--- config.mk ---
export PLATFORM = asap7
export DESIGN_NAME = i2c_slave_rx
export DESIGN_NICKNAME = d
export VERILOG_FILES = /design/src/rtl/i2c_pkg.sv /design/src/rtl/i2c_sync_edge.sv /design/src/rtl/i2c_slave_rx.sv
export SDC_FILE = /design/constraint.sdc
export NUM_CORES = 1
export LEC_CHECK = 0
export ABC_AREA = 0
export BUFFER_PORTS_ARGS = -buffer_cell BUFx2_ASAP7_75t_R
export CAP_MARGIN = 20
export CORE_AREA = 1 1 12.2 8
export CORNER = BC
export DETAILED_ROUTE_END_ITERATION = 8
export DIE_AREA = 0 0 13.2 9
export MAX_ROUTING_LAYER = M5
export PLACE_DENSITY_LB_ADDON = 0.12
export SKIP_CTS_REPAIR_TIMING = 1
export SYNTH_ARGS = -nofsm -noshare
export SYNTH_HDL_FRONTEND = slang
export SYNTH_SLANG_ARGS = --single-unit
--- constraint.sdc ---
# times in ps, capacitances in fF
create_clock -name clk -period 490 [get_ports clk]
set_input_delay 147 -clock clk [delete_from_list [all_inputs] [get_ports clk]]
set_output_delay 147 -clock clk [all_outputs]
set_load 2 [all_outputs]
--- src/rtl/i2c_pkg.sv ---
// Shared definitions for the I2C slave receiver.
//   MsgLenDefault : default data byte width in bits
//   AddrWidth     : I2C slave address width in bits
//   state_t       : receiver FSM state encoding
package i2c_pkg;

   localparam int unsigned MsgLenDefault = 8;
   localparam int unsigned AddrWidth     = 7;

   typedef enum logic [2:0] {
      StIdle,
      StAddr,
      StAddrAck,
      StData,
      StDataAck,
      StIgnore
   } state_t;

endpackage

--- src/rtl/i2c_sync_edge.sv ---
// Two-flop synchronizer followed by an edge-detect register for one raw bus line.
//   clk_i   : system clock
//   rst_i   : asynchronous active-high reset; all flops reset to 1 (idle bus high)
//   d_i     : raw asynchronous input
//   level_o : synchronized level
//   rise_o  : one-clk pulse on a synchronized 0->1 transition
//   fall_o  : one-clk pulse on a synchronized 1->0 transition
module i2c_sync_edge (
   input  logic clk_i,
   input  logic rst_i,
   input  logic d_i,
   output logic level_o,
   output logic rise_o,
   output logic fall_o
);

   logic sync1_q;
   logic sync2_q;
   logic prev_q;

   always_ff @(posedge clk_i or posedge rst_i) begin
      if (rst_i) begin
         sync1_q <= 1'b1;
         sync2_q <= 1'b1;
         prev_q  <= 1'b1;
      end else begin
         sync1_q <= d_i;
         sync2_q <= sync1_q;
         prev_q  <= sync2_q;
      end
   end

   assign level_o = sync2_q;
   assign rise_o  = sync2_q & ~prev_q;
   assign fall_o  = ~sync2_q & prev_q;

endmodule

--- src/rtl/i2c_slave_rx.sv ---
// Write-only I2C slave receiver. Answers to SLAVE_ADDR with R/W=0, ACKs the address
// and every data byte, and presents each received byte on rx_data with a rx_valid pulse.
//   clk      : system clock
//   reset    : asynchronous active-high reset
//   scl      : raw I2C clock (asynchronous)
//   sda_in   : raw I2C data level (asynchronous)
//   sda_oe   : 1 = pull SDA low (ACK)
//   rx_data  : last received data byte (MSB first on the wire)
//   rx_valid : one-clk pulse when rx_data updates
//   selected : high from address match until STOP or next START
// All outputs are registered; no combinational path from scl/sda_in to an output.
module i2c_slave_rx
   import i2c_pkg::*;
#(
   parameter int unsigned           MESSAGE_LENGTH = MsgLenDefault,
   parameter logic [AddrWidth-1:0]  SLAVE_ADDR     = 7'h2A
) (
   input  logic                      clk,
   input  logic                      reset,
   input  logic                      scl,
   input  logic                      sda_in,
   output logic                      sda_oe,
   output logic [MESSAGE_LENGTH-1:0] rx_data,
   output logic                      rx_valid,
   output logic                      selected
);

   // Shift register must hold at least the address byte (address + R/W).
   localparam int unsigned ShW  = (MESSAGE_LENGTH > AddrWidth + 1) ? MESSAGE_LENGTH
                                                                   : AddrWidth + 1;
   localparam int unsigned CntW = $clog2(ShW);
   localparam logic [CntW-1:0] AddrLast = CntW'(AddrWidth);
   localparam logic [CntW-1:0] DataLast = CntW'(MESSAGE_LENGTH - 1);

   logic scl_lvl, scl_rise, scl_fall;
   logic sda_lvl, sda_rise, sda_fall;

   i2c_sync_edge u_scl_sync (
      .clk_i   (clk),
      .rst_i   (reset),
      .d_i     (scl),
      .level_o (scl_lvl),
      .rise_o  (scl_rise),
      .fall_o  (scl_fall)
   );

   i2c_sync_edge u_sda_sync (
      .clk_i   (clk),
      .rst_i   (reset),
      .d_i     (sda_in),
      .level_o (sda_lvl),
      .rise_o  (sda_rise),
      .fall_o  (sda_fall)
   );

   logic start_det;
   logic stop_det;
   assign start_det = sda_fall & scl_lvl;
   assign stop_det  = sda_rise & scl_lvl;

   state_t                    state_q, state_d;
   logic [CntW-1:0]           cnt_q, cnt_d;
   logic [ShW-1:0]            shift_q, shift_d;
   logic [MESSAGE_LENGTH-1:0] rx_data_q, rx_data_d;
   logic                      rx_valid_q, rx_valid_d;
   logic                      sda_oe_q, sda_oe_d;
   logic                      selected_q, selected_d;

   logic [ShW-1:0] shift_nxt;
   logic           addr_match;

   assign shift_nxt  = {shift_q[ShW-2:0], sda_lvl};
   // Upper 7 bits are the address, LSB is R/W (0 = write).
   assign addr_match = (shift_nxt[AddrWidth:1] == SLAVE_ADDR) && !shift_nxt[0];

   // State register and datapath registers.
   always_ff @(posedge clk or posedge reset) begin
      if (reset) begin
         state_q    <= StIdle;
         cnt_q      <= '0;
         shift_q    <= '0;
         rx_data_q  <= '0;
         rx_valid_q <= 1'b0;
         sda_oe_q   <= 1'b0;
         selected_q <= 1'b0;
      end else begin
         state_q    <= state_d;
         cnt_q      <= cnt_d;
         shift_q    <= shift_d;
         rx_data_q  <= rx_data_d;
         rx_valid_q <= rx_valid_d;
         sda_oe_q   <= sda_oe_d;
         selected_q <= selected_d;
      end
   end

   // Next-state logic. START takes priority over STOP.
   always_comb begin
      state_d = state_q;
      if (start_det) begin
         state_d = StAddr;
      end else if (stop_det) begin
         state_d = StIdle;
      end else begin
         case (state_q)
            StAddr: begin
               if (scl_rise && cnt_q == AddrLast) begin
                  state_d = addr_match ? StAddrAck : StIgnore;
               end
            end
            StData: begin
               if (scl_rise && cnt_q == DataLast) begin
                  state_d = StDataAck;
               end
            end
            StAddrAck, StDataAck: begin
               // sda_oe high means this fall ends the 9th clock.
               if (scl_fall && sda_oe_q) begin
                  state_d = StData;
               end
            end
            default: state_d = state_q;
         endcase
      end
   end

   // Datapath / output next values.
   always_comb begin
      cnt_d      = cnt_q;
      shift_d    = shift_q;
      rx_data_d  = rx_data_q;
      rx_valid_d = 1'b0;
      sda_oe_d   = sda_oe_q;
      selected_d = selected_q;
      if (start_det) begin
         cnt_d      = '0;
         shift_d    = '0;
         sda_oe_d   = 1'b0;
         selected_d = 1'b0;
      end else if (stop_det) begin
         cnt_d      = '0;
         sda_oe_d   = 1'b0;
         selected_d = 1'b0;
      end else begin
         case (state_q)
            StAddr: begin
               if (scl_rise) begin
                  shift_d = shift_nxt;
                  if (cnt_q == AddrLast) begin
                     cnt_d      = '0;
                     selected_d = addr_match;
                  end else begin
                     cnt_d = cnt_q + CntW'(1);
                  end
               end
            end
            StData: begin
               if (scl_rise) begin
                  shift_d = shift_nxt;
                  if (cnt_q == DataLast) begin
                     cnt_d      = '0;
                     rx_data_d  = shift_nxt[MESSAGE_LENGTH-1:0];
                     rx_valid_d = 1'b1;
                  end else begin
                     cnt_d = cnt_q + CntW'(1);
                  end
               end
            end
            StAddrAck, StDataAck: begin
               // First fall after bit 8 asserts ACK, the next one releases it.
               if (scl_fall) begin
                  sda_oe_d = ~sda_oe_q;
               end
            end
            default: sda_oe_d = 1'b0;
         endcase
      end
   end

   assign sda_oe   = sda_oe_q;
   assign rx_data  = rx_data_q;
   assign rx_valid = rx_valid_q;
   assign selected = selected_q;

endmodule
==> results of run 1 <==
==> sequential cells by signal, summed over array words and instances (netlist names), 3 cells and up <==
name and flops:
rx_data 8, shift_q 7, cnt_q 3, state_q 3
==> area by class of cell <==
type	instances	area (sq um)
fillers	363	49.7
tie cells	30	1.31
inverters	25	1.11
well taps	50	1.46
flip-flops and latches	30	11.4
clock buffers	7	0.656
repair buffers	14	1.02
multi-input cells	78	8.47
==> worst max-delay path by stage <==
stage | start | endpoint | slack, ps | depth (start not counted)
5_1_grt | sda_oe | sda_oe | 224 | 2
4_1_cts | sda_oe | sda_oe | 228 | 2
2_1_floorplan | reset | u_scl_sync.level_o | 255 | 1
3_5_place_dp | reset | u_scl_sync.prev_q | 222 | 2
6_report | sda_oe | sda_oe | 230 | 2
3_3_place_gp | reset | u_scl_sync.prev_q | 223 | 2
==> per-stage QoR <==
stage / utilization [%] / cells / hold slack [ps] / area [sq um] / power, mW
floorplan: - / 171 / 30.8 / 23.4 / 0.104
global placement: 33.0 / 227 / 31.7 / 24.7 / 0.105
detailed placement: 33.0 / 227 / 31.6 / 24.7 / 0.105
CTS: 33.8 / 234 / 30.4 / 25.4 / 0.164
global route: 33.8 / 234 / 31.2 / 25.4 / 0.168
finish: 33.8 / 234 / 29.8 / 25.4 / 0.162
==> routing by layer <==
metal / up-vias / part of all wire [%] / track usage, % / wire length [microns]
M7: - / 0 / - / 0
M6: 0 / 0 / - / 0
M5: 0 / 2.9 / 1.32 / 10
M4: 13 / 6.0 / 1.78 / 21
M3: 45 / 40 / 5.94 / 138
M2: 712 / 51 / 10.7 / 178
M1: 517 / - / - / -
==> report_power, final <==
group          internal, mW  switching, mW  leakage (nW)
Sequential           0.0685         0.0108          3.18
Clock                0.0296         0.0286         0.468
Combinational        0.0103         0.0141          7.90
Total                 0.108         0.0534          11.5
==> placed cells by master (no fill, tap or decap), drive strengths merged <==
master / n
XNOR2: 1
AND3: 9
AO22: 1
OR2: 3
OA31: 1
OA21: 10
AOI22: 1
OR4: 1
AND4: 5
BUF: 21
OAI22: 6
NAND2: 12
AO21: 3
OR3: 5
TIEHI: 30
OAI21: 2
AND5: 2
NOR2: 2
AND2: 7
INV: 25
DFFASRHQN: 30
OA211: 2
AOI221: 1
XOR2: 2
AOI211: 1
AOI21: 1
==> kinds of logic (layout without fill, tap and decap cells) <==
| family | after synthesis | in the layout | synth area share [%] |
|---|---|---|---|
| AND/OR/NAND/NOR | 46 | 46 | 19.7 |
| buffers and inverters | 33 | 46 | 10.0 |
| flip-flops | 30 | 30 | 51.5 |
| AO/OA/AOI/OAI | 29 | 29 | 16.4 |
| XOR/XNOR | 3 | 3 | 2.24 |
| other | 1 | 30 | 0.198 |
==> reports/qor.txt, run 1 <==
Status = finished, final reports clean
P_leak = 11.5 nW
Max Cap Viol = 0
Area growth from synthesis to layout = 14.9%
Drt first pass iters = 2
Core area = 75.1 sq um
Fin crit period = 260 ps
Htree depth = 2
Final WS setup = 230 ps
Critical path endpoint category = output pin
Port buffer count = 14
Starting Density = 29.4%
DR WL/cell = 1.49 microns
Nets = 188
DRT antenna net count = 0
Post-synthesis sequential area ratio = 51.5%
Die X = 13.2 microns
Critical Path, Cell by Cell = INVx1, BUFx2
Dpl ws = 222 ps
Hold Path Sink = u_scl_sync.level_o
Hold Path Class = reg2reg
Netlist Area Pre-Place = 22.1 sq um
Worst slew pin tran = 201 ps
Yosys top cell by area = DFFASRHQNx1
CP max stage cell = DFFASRHQNx1
Ant diodes = 0
Top-count cell post-synth = DFFASRHQNx1
Vias = 1,287
IO Pins = 15
Synth Warn # = 1
Setup CP Type = reg2out
First-pass GRT wire length = 582 microns
Synth async-reset ratio = 100%
Clk pin slew, worst setup/hold paths = 14 ps
RSZ-0062 raised after global routing = no
Post-synth top cells = DFFASRHQNx1 (30), INVx1 (24), NAND2x1 (12)
Num rows = 25
CP delay by family, top = flip-flops
Post-synth top area share = 51.5%
Global placer's final weighted congestion = 0.548
Gr usage total = 5.21%
Pins over their slew limit = 0
Via density = 5.50
Worst skew pair latency = 39 ps
Crit path buffers/inverters = 2
PwrDens = 6370 nW/um^2
Capture point of the worst reg-to-reg path = rx_data[4]
Post-synthesis area per instance = 0.156 sq um
Gate Count Post-Synth = 142
DPL Wire Length = 261 microns
Vias in the first global route = 1,172
Synth top area cells = DFFASRHQNx1 (51%), INVx1 (4.7%), NAND2x1 (4.7%), OA21x2 (4.6%), OAI22x1 (4.0%)
Largest net degree at the start of global routing = 31
Die area = 119 sq um
Initial drt markers = 12
TritonCTS clock tree = built
Worst-path fanout max = 3
Hold Crit Start = u_scl_sync.sync1_q
CP peak stage delay = 43 ps
Worst Path Required = 343 ps
Worst rel slew slack = 37.3%
Final setup violation count = 0
Worst Reg-to-Reg Cells = 4
Max VDD drop = 1.57 mV
Share of cells above drive strength 1 = 26.6%
Predominant post-synthesis flop cell = DFFASRHQNx1
Grt total ovfl = 0
Worst Setup Start Kind = flip-flop
Distinct cells, synth = 32
Drt drc = 0
Worst flop-to-flop path startpoint = u_sda_sync.level_o
Setup TNS Final = 0 ps
Die Y-Extent = 9 microns
Flop-to-flop setup slack = 256 ps
CTS root buffer = BUFx4
Hold depth = 1
Final worst path period share = 53.1%
CP arrival = 113 ps
Num CTS Buffers = 5
Total clock sinks = 30
Max Root-Sink Buffers = 2
Worst Skew = 2.01 ps
#FFs+latches synth = 30
Drt total wl = 349 microns
Final hold vios = 0
Max Clk Rate = 3850 MHz
Power figures use the tool's default switching activity.
==> inputs of run 2 (changes only) <==
- clock period: 490 -> 260 ps (I/O delays scaled with it)
==> run 2 against run 1 <==
Clock skew about the same. Largest cell class unchanged. Final cell count up 3.0%. Worst hold slack better by 2.2 ps. Global-route usage up 0.54 points. Cell area up 2.4%. Wire length up 13%. Non-clock buffer count up 6. Critical path depth up 3. Core utilization up 0.80 points. Count of clock-buffer cells in the layout unchanged. Worst setup slack worse by 170 ps.
==> reports/qor.txt, run 2 (synthesis results as in run 1) <==
M2 WL = 185 microns (was 178 microns)
P_leak = 12.1 nW (was 11.5 nW)
Setup TNS Final = 0 ps (unchanged)
Worst slew pin tran = 105 ps (was 201 ps)
Worst Setup Start Kind = flip-flop (unchanged)
Worst-path fanout max = 17 (was 3)
Largest net degree at the start of global routing = 18 (was 31)
Global placer's final weighted congestion = 0.569 (was 0.548)
Clk pin slew, worst setup/hold paths = 15 ps (was 14 ps)
TritonCTS clock tree = built (unchanged)
Htree depth = 2 (unchanged)
Max Clk Rate = 4980 MHz
Critical path endpoint category = flip-flop (was output pin)
Final hold vios = 0 (unchanged)
Die Y-Extent = 9 microns (unchanged)
Fin Hold WS = 32.0 ps (was 29.8 ps)
Initial drt markers = 31 (was 12)
Post-layout util = 34.6% (was 33.8%)
Die X = 13.2 microns (unchanged)
Gr usage total = 5.75% (was 5.21%)
M4 wire length = 30 microns (was 21 microns)
Nets = 194 (was 188)
Vias = 1,396 (was 1,287)
Hold Path Class = reg2reg (unchanged)
Num CTS Buffers = 5 (unchanged)
Max Root-Sink Buffers = 2 (unchanged)
Commonest non-fill, non-tap cells in the layout = DFFASRHQNx1 (30), TIEHIx1 (30), INVx1 (24), BUFx2 (16), NAND2x1 (12) (unchanged)
PwrDens = 12,200 nW/um^2 (was 6370 nW/um^2)
Vias in the first global route = 1,251 (was 1,172)
Worst Skew = 1.98 ps (was 2.01 ps)
Placed cell count = 233 (was 227)
Grt total ovfl = 0 (unchanged)
First-pass GRT wire length = 646 microns (was 582 microns)
Fillers = 378 (was 363)
Pins over their slew limit = 0 (unchanged)
Worst Path Required = 287 ps (was 343 ps)
CP arrival = 228 ps (was 113 ps)
Ant diodes = 0 (unchanged)
Num rows = 25 (unchanged)
Final setup violation count = 0 (unchanged)
M3 wire len = 170 microns (was 138 microns)
Status = finished, final reports clean (unchanged)
Cell Count, Final, Fillers Out = 241 (was 234)
Area growth from synthesis to layout = 17.6% (was 14.9%)
Via density = 5.79 (was 5.50)
Pwr Total = 318 uW (was 162 uW)
RSZ-0062 raised after global routing = no (unchanged)
Largest register FFs = 8 (unchanged)
Die area = 119 sq um (unchanged)
Starting Density = 29.4% (unchanged)
Drt drc = 0 (unchanged)
CTS root buffer = BUFx4 (unchanged)
Worst rel slew slack = 67.2% (was 37.3%)
DR WL/cell = 1.63 microns (was 1.49 microns)
Share of cells above drive strength 1 = 29.3% (was 26.6%)
DRT antenna net count = 0 (unchanged)
Setup CP Type = reg2reg (was reg2out)
Core area = 75.1 sq um (unchanged)
Drt first pass iters = 2 (unchanged)
Max Cap Viol = 0 (unchanged)
Worst skew pair latency = 40 ps (was 39 ps)
Total clock sinks = 30 (unchanged)
DPL Wire Length = 297 microns (was 261 microns)
Drt total wl = 394 microns (was 349 microns)
Fin crit period = 201 ps
IO Pins = 15 (unchanged)
Max VDD drop = 3.15 mV (was 1.57 mV)
Final worst path period share = 77.3%
Port buffer count = 14 (unchanged)
-- run 2: changes by cell type in the layout (fill, tap and decap cells not counted), sizes merged --
| cell | change |
|---|---|
| BUF | +6 |
| INV | +1 |
-- run 2: power by group --
group,internal (mW),leakage [nW],total (mW),switching (mW)
Combinational,0.0224,8.35,0.0545,0.0321
Sequential,0.129,3.18,0.146,0.0168
Clock,0.0577,0.516,0.118,0.0598
Total,0.209,12.1,0.318,0.109
-- run 2: per-layer routing --
metal  up-vias  global-route usage, %  part of all wire [%]
M1         531                      -                     -
M2         797                   11.4                    47
M3          57                   7.25                    43
M4          11                   1.82                   7.6
M5           0                   1.29                   1.8
M6           0                      -                     0
M7           -                      -                     0
-- run 2: worst paths after layout --
path,start,to,slack (ps),depth (start not counted)
worst max-delay path,u_scl_sync.level_o,rx_data[0],59,5
worst min-delay path,u_scl_sync.sync1_q,u_scl_sync.level_o,32,1
worst max register to register,u_scl_sync.level_o,rx_data[0],59,5
worst min register to register,u_scl_sync.sync1_q,u_scl_sync.level_o,32,1
max in group asynchronous,reset,state_q[0],143,3
min in group asynchronous,reset,sda_oe,60,2
-- run 2: area by class of cell --
class	count	area (sq um)	share of cell area [%]
Inverter	25	1.11	4.26
Multi-Input combinational cell	78	8.47	32.6
Clock inverter	1	0.0729	0.280
Timing Repair Buffer	20	1.55	5.95
Clock buffer	7	0.656	2.52
Tap cell	50	1.46	5.61
Sequential cell	30	11.4	43.7
Tie cell	30	1.31	5.05
-- run 2: critical path, cell delays in order (launching register included) --
cell and delay (ps):
DFFASRHQNx1 61, INVx2 18, AND5x2 32, AND4x1 23, BUFx3 25, OA21x2 22
-- run 2: per-stage QoR --
stage	setup WS [ps]	instance area, sq um
after detailed placement	62.8	25.3
final	59.1	26.0
after global routing	55.1	26.0
after CTS	60.5	26.0
after global placement	65.6	25.3
after floorplan	70.2	23.4
==> inputs of run 3 (changes only) <==
- ABC_AREA: 0 -> 1
- CORE_AREA: 1 1 12.2 8 -> 1 1 12.5 8.1
- DIE_AREA: 0 0 13.2 9 -> 0 0 13.5 9.1
- clock period: 260 -> 180 ps (I/O delays scaled with it)
==> run 3 against run 2 <==
Sequential share of layout area decreased by 5.9 points. Fmax increased by 13%. Critical path depth increased by 2. Core utilization increased by 2.8 points. Final cell count increased by 18%. Area after synthesis increased by 4.3%. Largest cell class unchanged.
==> reports/qor.txt, run 3 <==
Status = finished, final reports clean (unchanged)
Starting Density = 28.7% (was 29.4%)
Design area = 30.0 sq um (was 26.0 sq um)
Net switching power = 349 uW (was 109 uW)
First-pass GRT wire length = 643 microns (was 646 microns)
Num rows = 26 (was 25)
IO Pins = 15 (unchanged)
Clk pin slew, worst setup/hold paths = 15 ps (about the same)
Worst rel slew slack = 69.8% (was 67.2%)
Gr usage total = 5.67% (was 5.75%)
DR WL/cell = 1.37 microns (was 1.63 microns)
Setup TNS Final = 0 ps (unchanged)
Hold depth = 1 (unchanged)
Htree depth = 2 (unchanged)
Setup CP Type = reg2reg (unchanged)
Area growth from synthesis to layout = 30.4% (was 17.6%)
Pins over their slew limit = 0 (unchanged)
Critical path endpoint category = flip-flop (unchanged)
Int Pwr = 524 uW (was 209 uW)
CP peak stage delay = 55 ps (was 61 ps)
Vias in the first global route = 1,320 (was 1,251)
Post-layout util = 37.4% (was 34.6%)
Drt drc = 0 (unchanged)
Fin crit period = 177 ps (was 201 ps)
Post-synth top area share = 49.3% (was 51.5%)
Largest net degree at the start of global routing = 14 (was 18)
Worst Reg-to-Reg Cells = 7 (was 5)
Worst skew pair latency = 41 ps (was 40 ps)
DRT antenna net count = 0 (unchanged)
Distinct cells, synth = 24 (was 32)
Hold Path Class = in2reg (was reg2reg)
Yosys top cell by area = DFFASRHQNx1 (unchanged)
Share of power burned in registers = 30.0% (was 45.9%)
Commonest non-fill, non-tap cells in the layout = INVx1 (32), DFFASRHQNx1 (30), TIEHIx1 (30), NOR2x1 (20) (was DFFASRHQNx1 (30), TIEHIx1 (30), INVx1 (24), BUFx2 (16), NAND2x1 (12))
Max Cap Viol = 0 (unchanged)
Core area = 80.4 sq um (was 75.1 sq um)
Die X = 13.5 microns (was 13.2 microns)
Most common cell after layout, fill and taps aside = INVx1
CP arrival = 204 ps (was 228 ps)
Sw Share = 39.9% (was 34.2%)
CP max stage cell = DFFASRHQNx1 (unchanged)
TritonCTS clock tree = built (unchanged)
Worst-path fanout max = 11 (was 17)
RSZ-0062 raised after global routing = yes (was no)
Synth async-reset ratio = 100% (unchanged)
Storage cell area = 11.4 sq um (unchanged)
Share of cells above drive strength 1 = 29.3% (about the same)
DPL Wire Length = 307 microns (was 297 microns)
Nets = 235 (was 194)
Drt total wl = 390 microns (was 394 microns)
Port buffer count = 14 (unchanged)
Total clock sinks = 30 (unchanged)
Post-synth top cells = INVx1 (32), DFFASRHQNx1 (30), NOR2x1 (21) (was DFFASRHQNx1 (30), INVx1 (24), NAND2x1 (12))
Worst Skew = 2.45 ps (was 1.98 ps)
Final worst path period share = 98.4% (was 77.3%)
Gate Count Post-Synth = 161 (was 142)
Drt first pass iters = 2 (unchanged)
Critical Path, Cell by Cell = INVx2, NOR2x2, NAND2x2, NOR3x2, BUFx6f, NOR2x1, AO21x2 (was INVx2, AND5x2, AND4x1, BUFx3, OA21x2)
Die Y-Extent = 9.10 microns (was 9 microns)
Area occupied by multi-input gates = 9.89 sq um (was 8.47 sq um)
Post-synthesis sequential area ratio = 49.3% (was 51.5%)
Final WS setup = 2.95 ps (was 59.1 ps)
Largest register FFs = 8 (unchanged)
#FFs+latches synth = 30 (unchanged)
Worst slew pin tran = 96.8 ps (was 105 ps)
CTS root buffer = BUFx4 (unchanged)
Worst Path Required = 207 ps (was 287 ps)
Predominant post-synthesis flop cell = DFFASRHQNx1 (unchanged)
Top-count cell post-synth = INVx1 (was DFFASRHQNx1)
Combinational Power Share = 44.3% (was 17.2%)
Dpl ws = 4.76 ps (was 62.8 ps)
Vias = 1,468 (was 1,396)
Global placer's final weighted congestion = 0.569 (about the same)
Post-synthesis area per instance = 0.143 sq um (was 0.156 sq um)
Fillers = 416 (was 378)
Max Clk Rate = 5650 MHz (was 4980 MHz)
Max Root-Sink Buffers = 2 (unchanged)
Netlist Area Pre-Place = 23.1 sq um (was 22.1 sq um)
Ant diodes = 0 (unchanged)
Final hold vios = 0 (unchanged)
P_leak = 14.6 nW (was 12.1 nW)
Max VDD drop = 4.76 mV (was 3.15 mV)
Via density = 5.17 (was 5.79)
Initial drt markers = 20 (was 31)
Post-DP Area = 28.5 sq um (was 25.3 sq um)
Grt total ovfl = 0 (unchanged)
Clk pwr share = 25.7% (was 37.0%)
Worst Setup Start Kind = flip-flop (unchanged)
Synth Warn # = 1 (unchanged)
Synth top area cells = DFFASRHQNx1 (49%), NOR2x1 (8.0%), OAI21x1 (6.6%), INVx1 (6.1%), NAND2x1 (4.6%) (was DFFASRHQNx1 (51%), INVx1 (4.7%), NAND2x1 (4.7%), OA21x2 (4.6%), OAI22x1 (4.0%))
Num CTS Buffers = 5 (unchanged)
Die area = 123 sq um (was 119 sq um)
Final setup violation count = 0 (unchanged)
PwrDens = 29,000 nW/um^2 (was 12,200 nW/um^2)
==> run 3: cell type report <==
class,count,share of cell area (%)
flip-flops and latches,30,37.8
multi-input cells,92,32.9
repair buffers,35,10.7
inverters,37,5.87
well taps,52,5.05
tie cells,30,4.37
clock buffers,8,3.30
==> run 3: per-layer routing <==
metal	up-vias	global-route usage, %	share of wire, %	routed length, microns
M6	0	-	0	0
M7	-	-	0	0
M2	809	11.6	54	209
M5	0	1.41	3.1	12
M3	33	6.49	38	148
M4	17	2.09	5.1	20
M1	609	-	-	-
==> run 3: final timing paths <==
check | start | to | slack (ps)
max | state_q[2] | rx_data[1] | 3
min | sda_in | u_sda_sync.sync1_q | 11
max reg2reg | state_q[2] | rx_data[1] | 3
min reg2reg | u_sda_sync.sync1_q | u_sda_sync.level_o | 31
max in group asynchronous | reset | shift_q[1] | 93
min in group asynchronous | reset | rx_data[0] | 32
==> run 3: stage by stage <==
stage	power (mW)	instances	hold WS [ps]
3_5_place_dp	0.633	271	31.3
6_report	0.873	284	11.2
3_3_place_gp	0.636	271	31.2
5_1_grt	0.911	284	8.18
4_1_cts	0.858	279	10.0
2_1_floorplan	0.563	190	30.8
==> run 3: power groups by stage <==
stage	Sequential, mW	Combinational [mW]	Clock, mW
floorplan	0.269	0.294	0
global placement	0.267	0.369	0
detailed placement	0.267	0.366	0
CTS	0.262	0.367	0.229
global route	0.264	0.410	0.237
finish	0.262	0.387	0.224
==> run 3: cell families (layout without fill, tap and decap cells) <==
logic type	after synthesis	count (layout)	share of synthesized area, %
flops	30	30	49.3
compound gates	41	41	19.4
simple gates	51	51	22.9
buf+inv	38	80	8.16
other cells	1	30	0.190
==> run 3: worst max-delay path: cells and delay by family (launching register included) <==
family / cells / cell delay, ps
compound gates: 1 / 12
buf+inv: 2 / 33
flops: 1 / 55
simple gates: 4 / 58
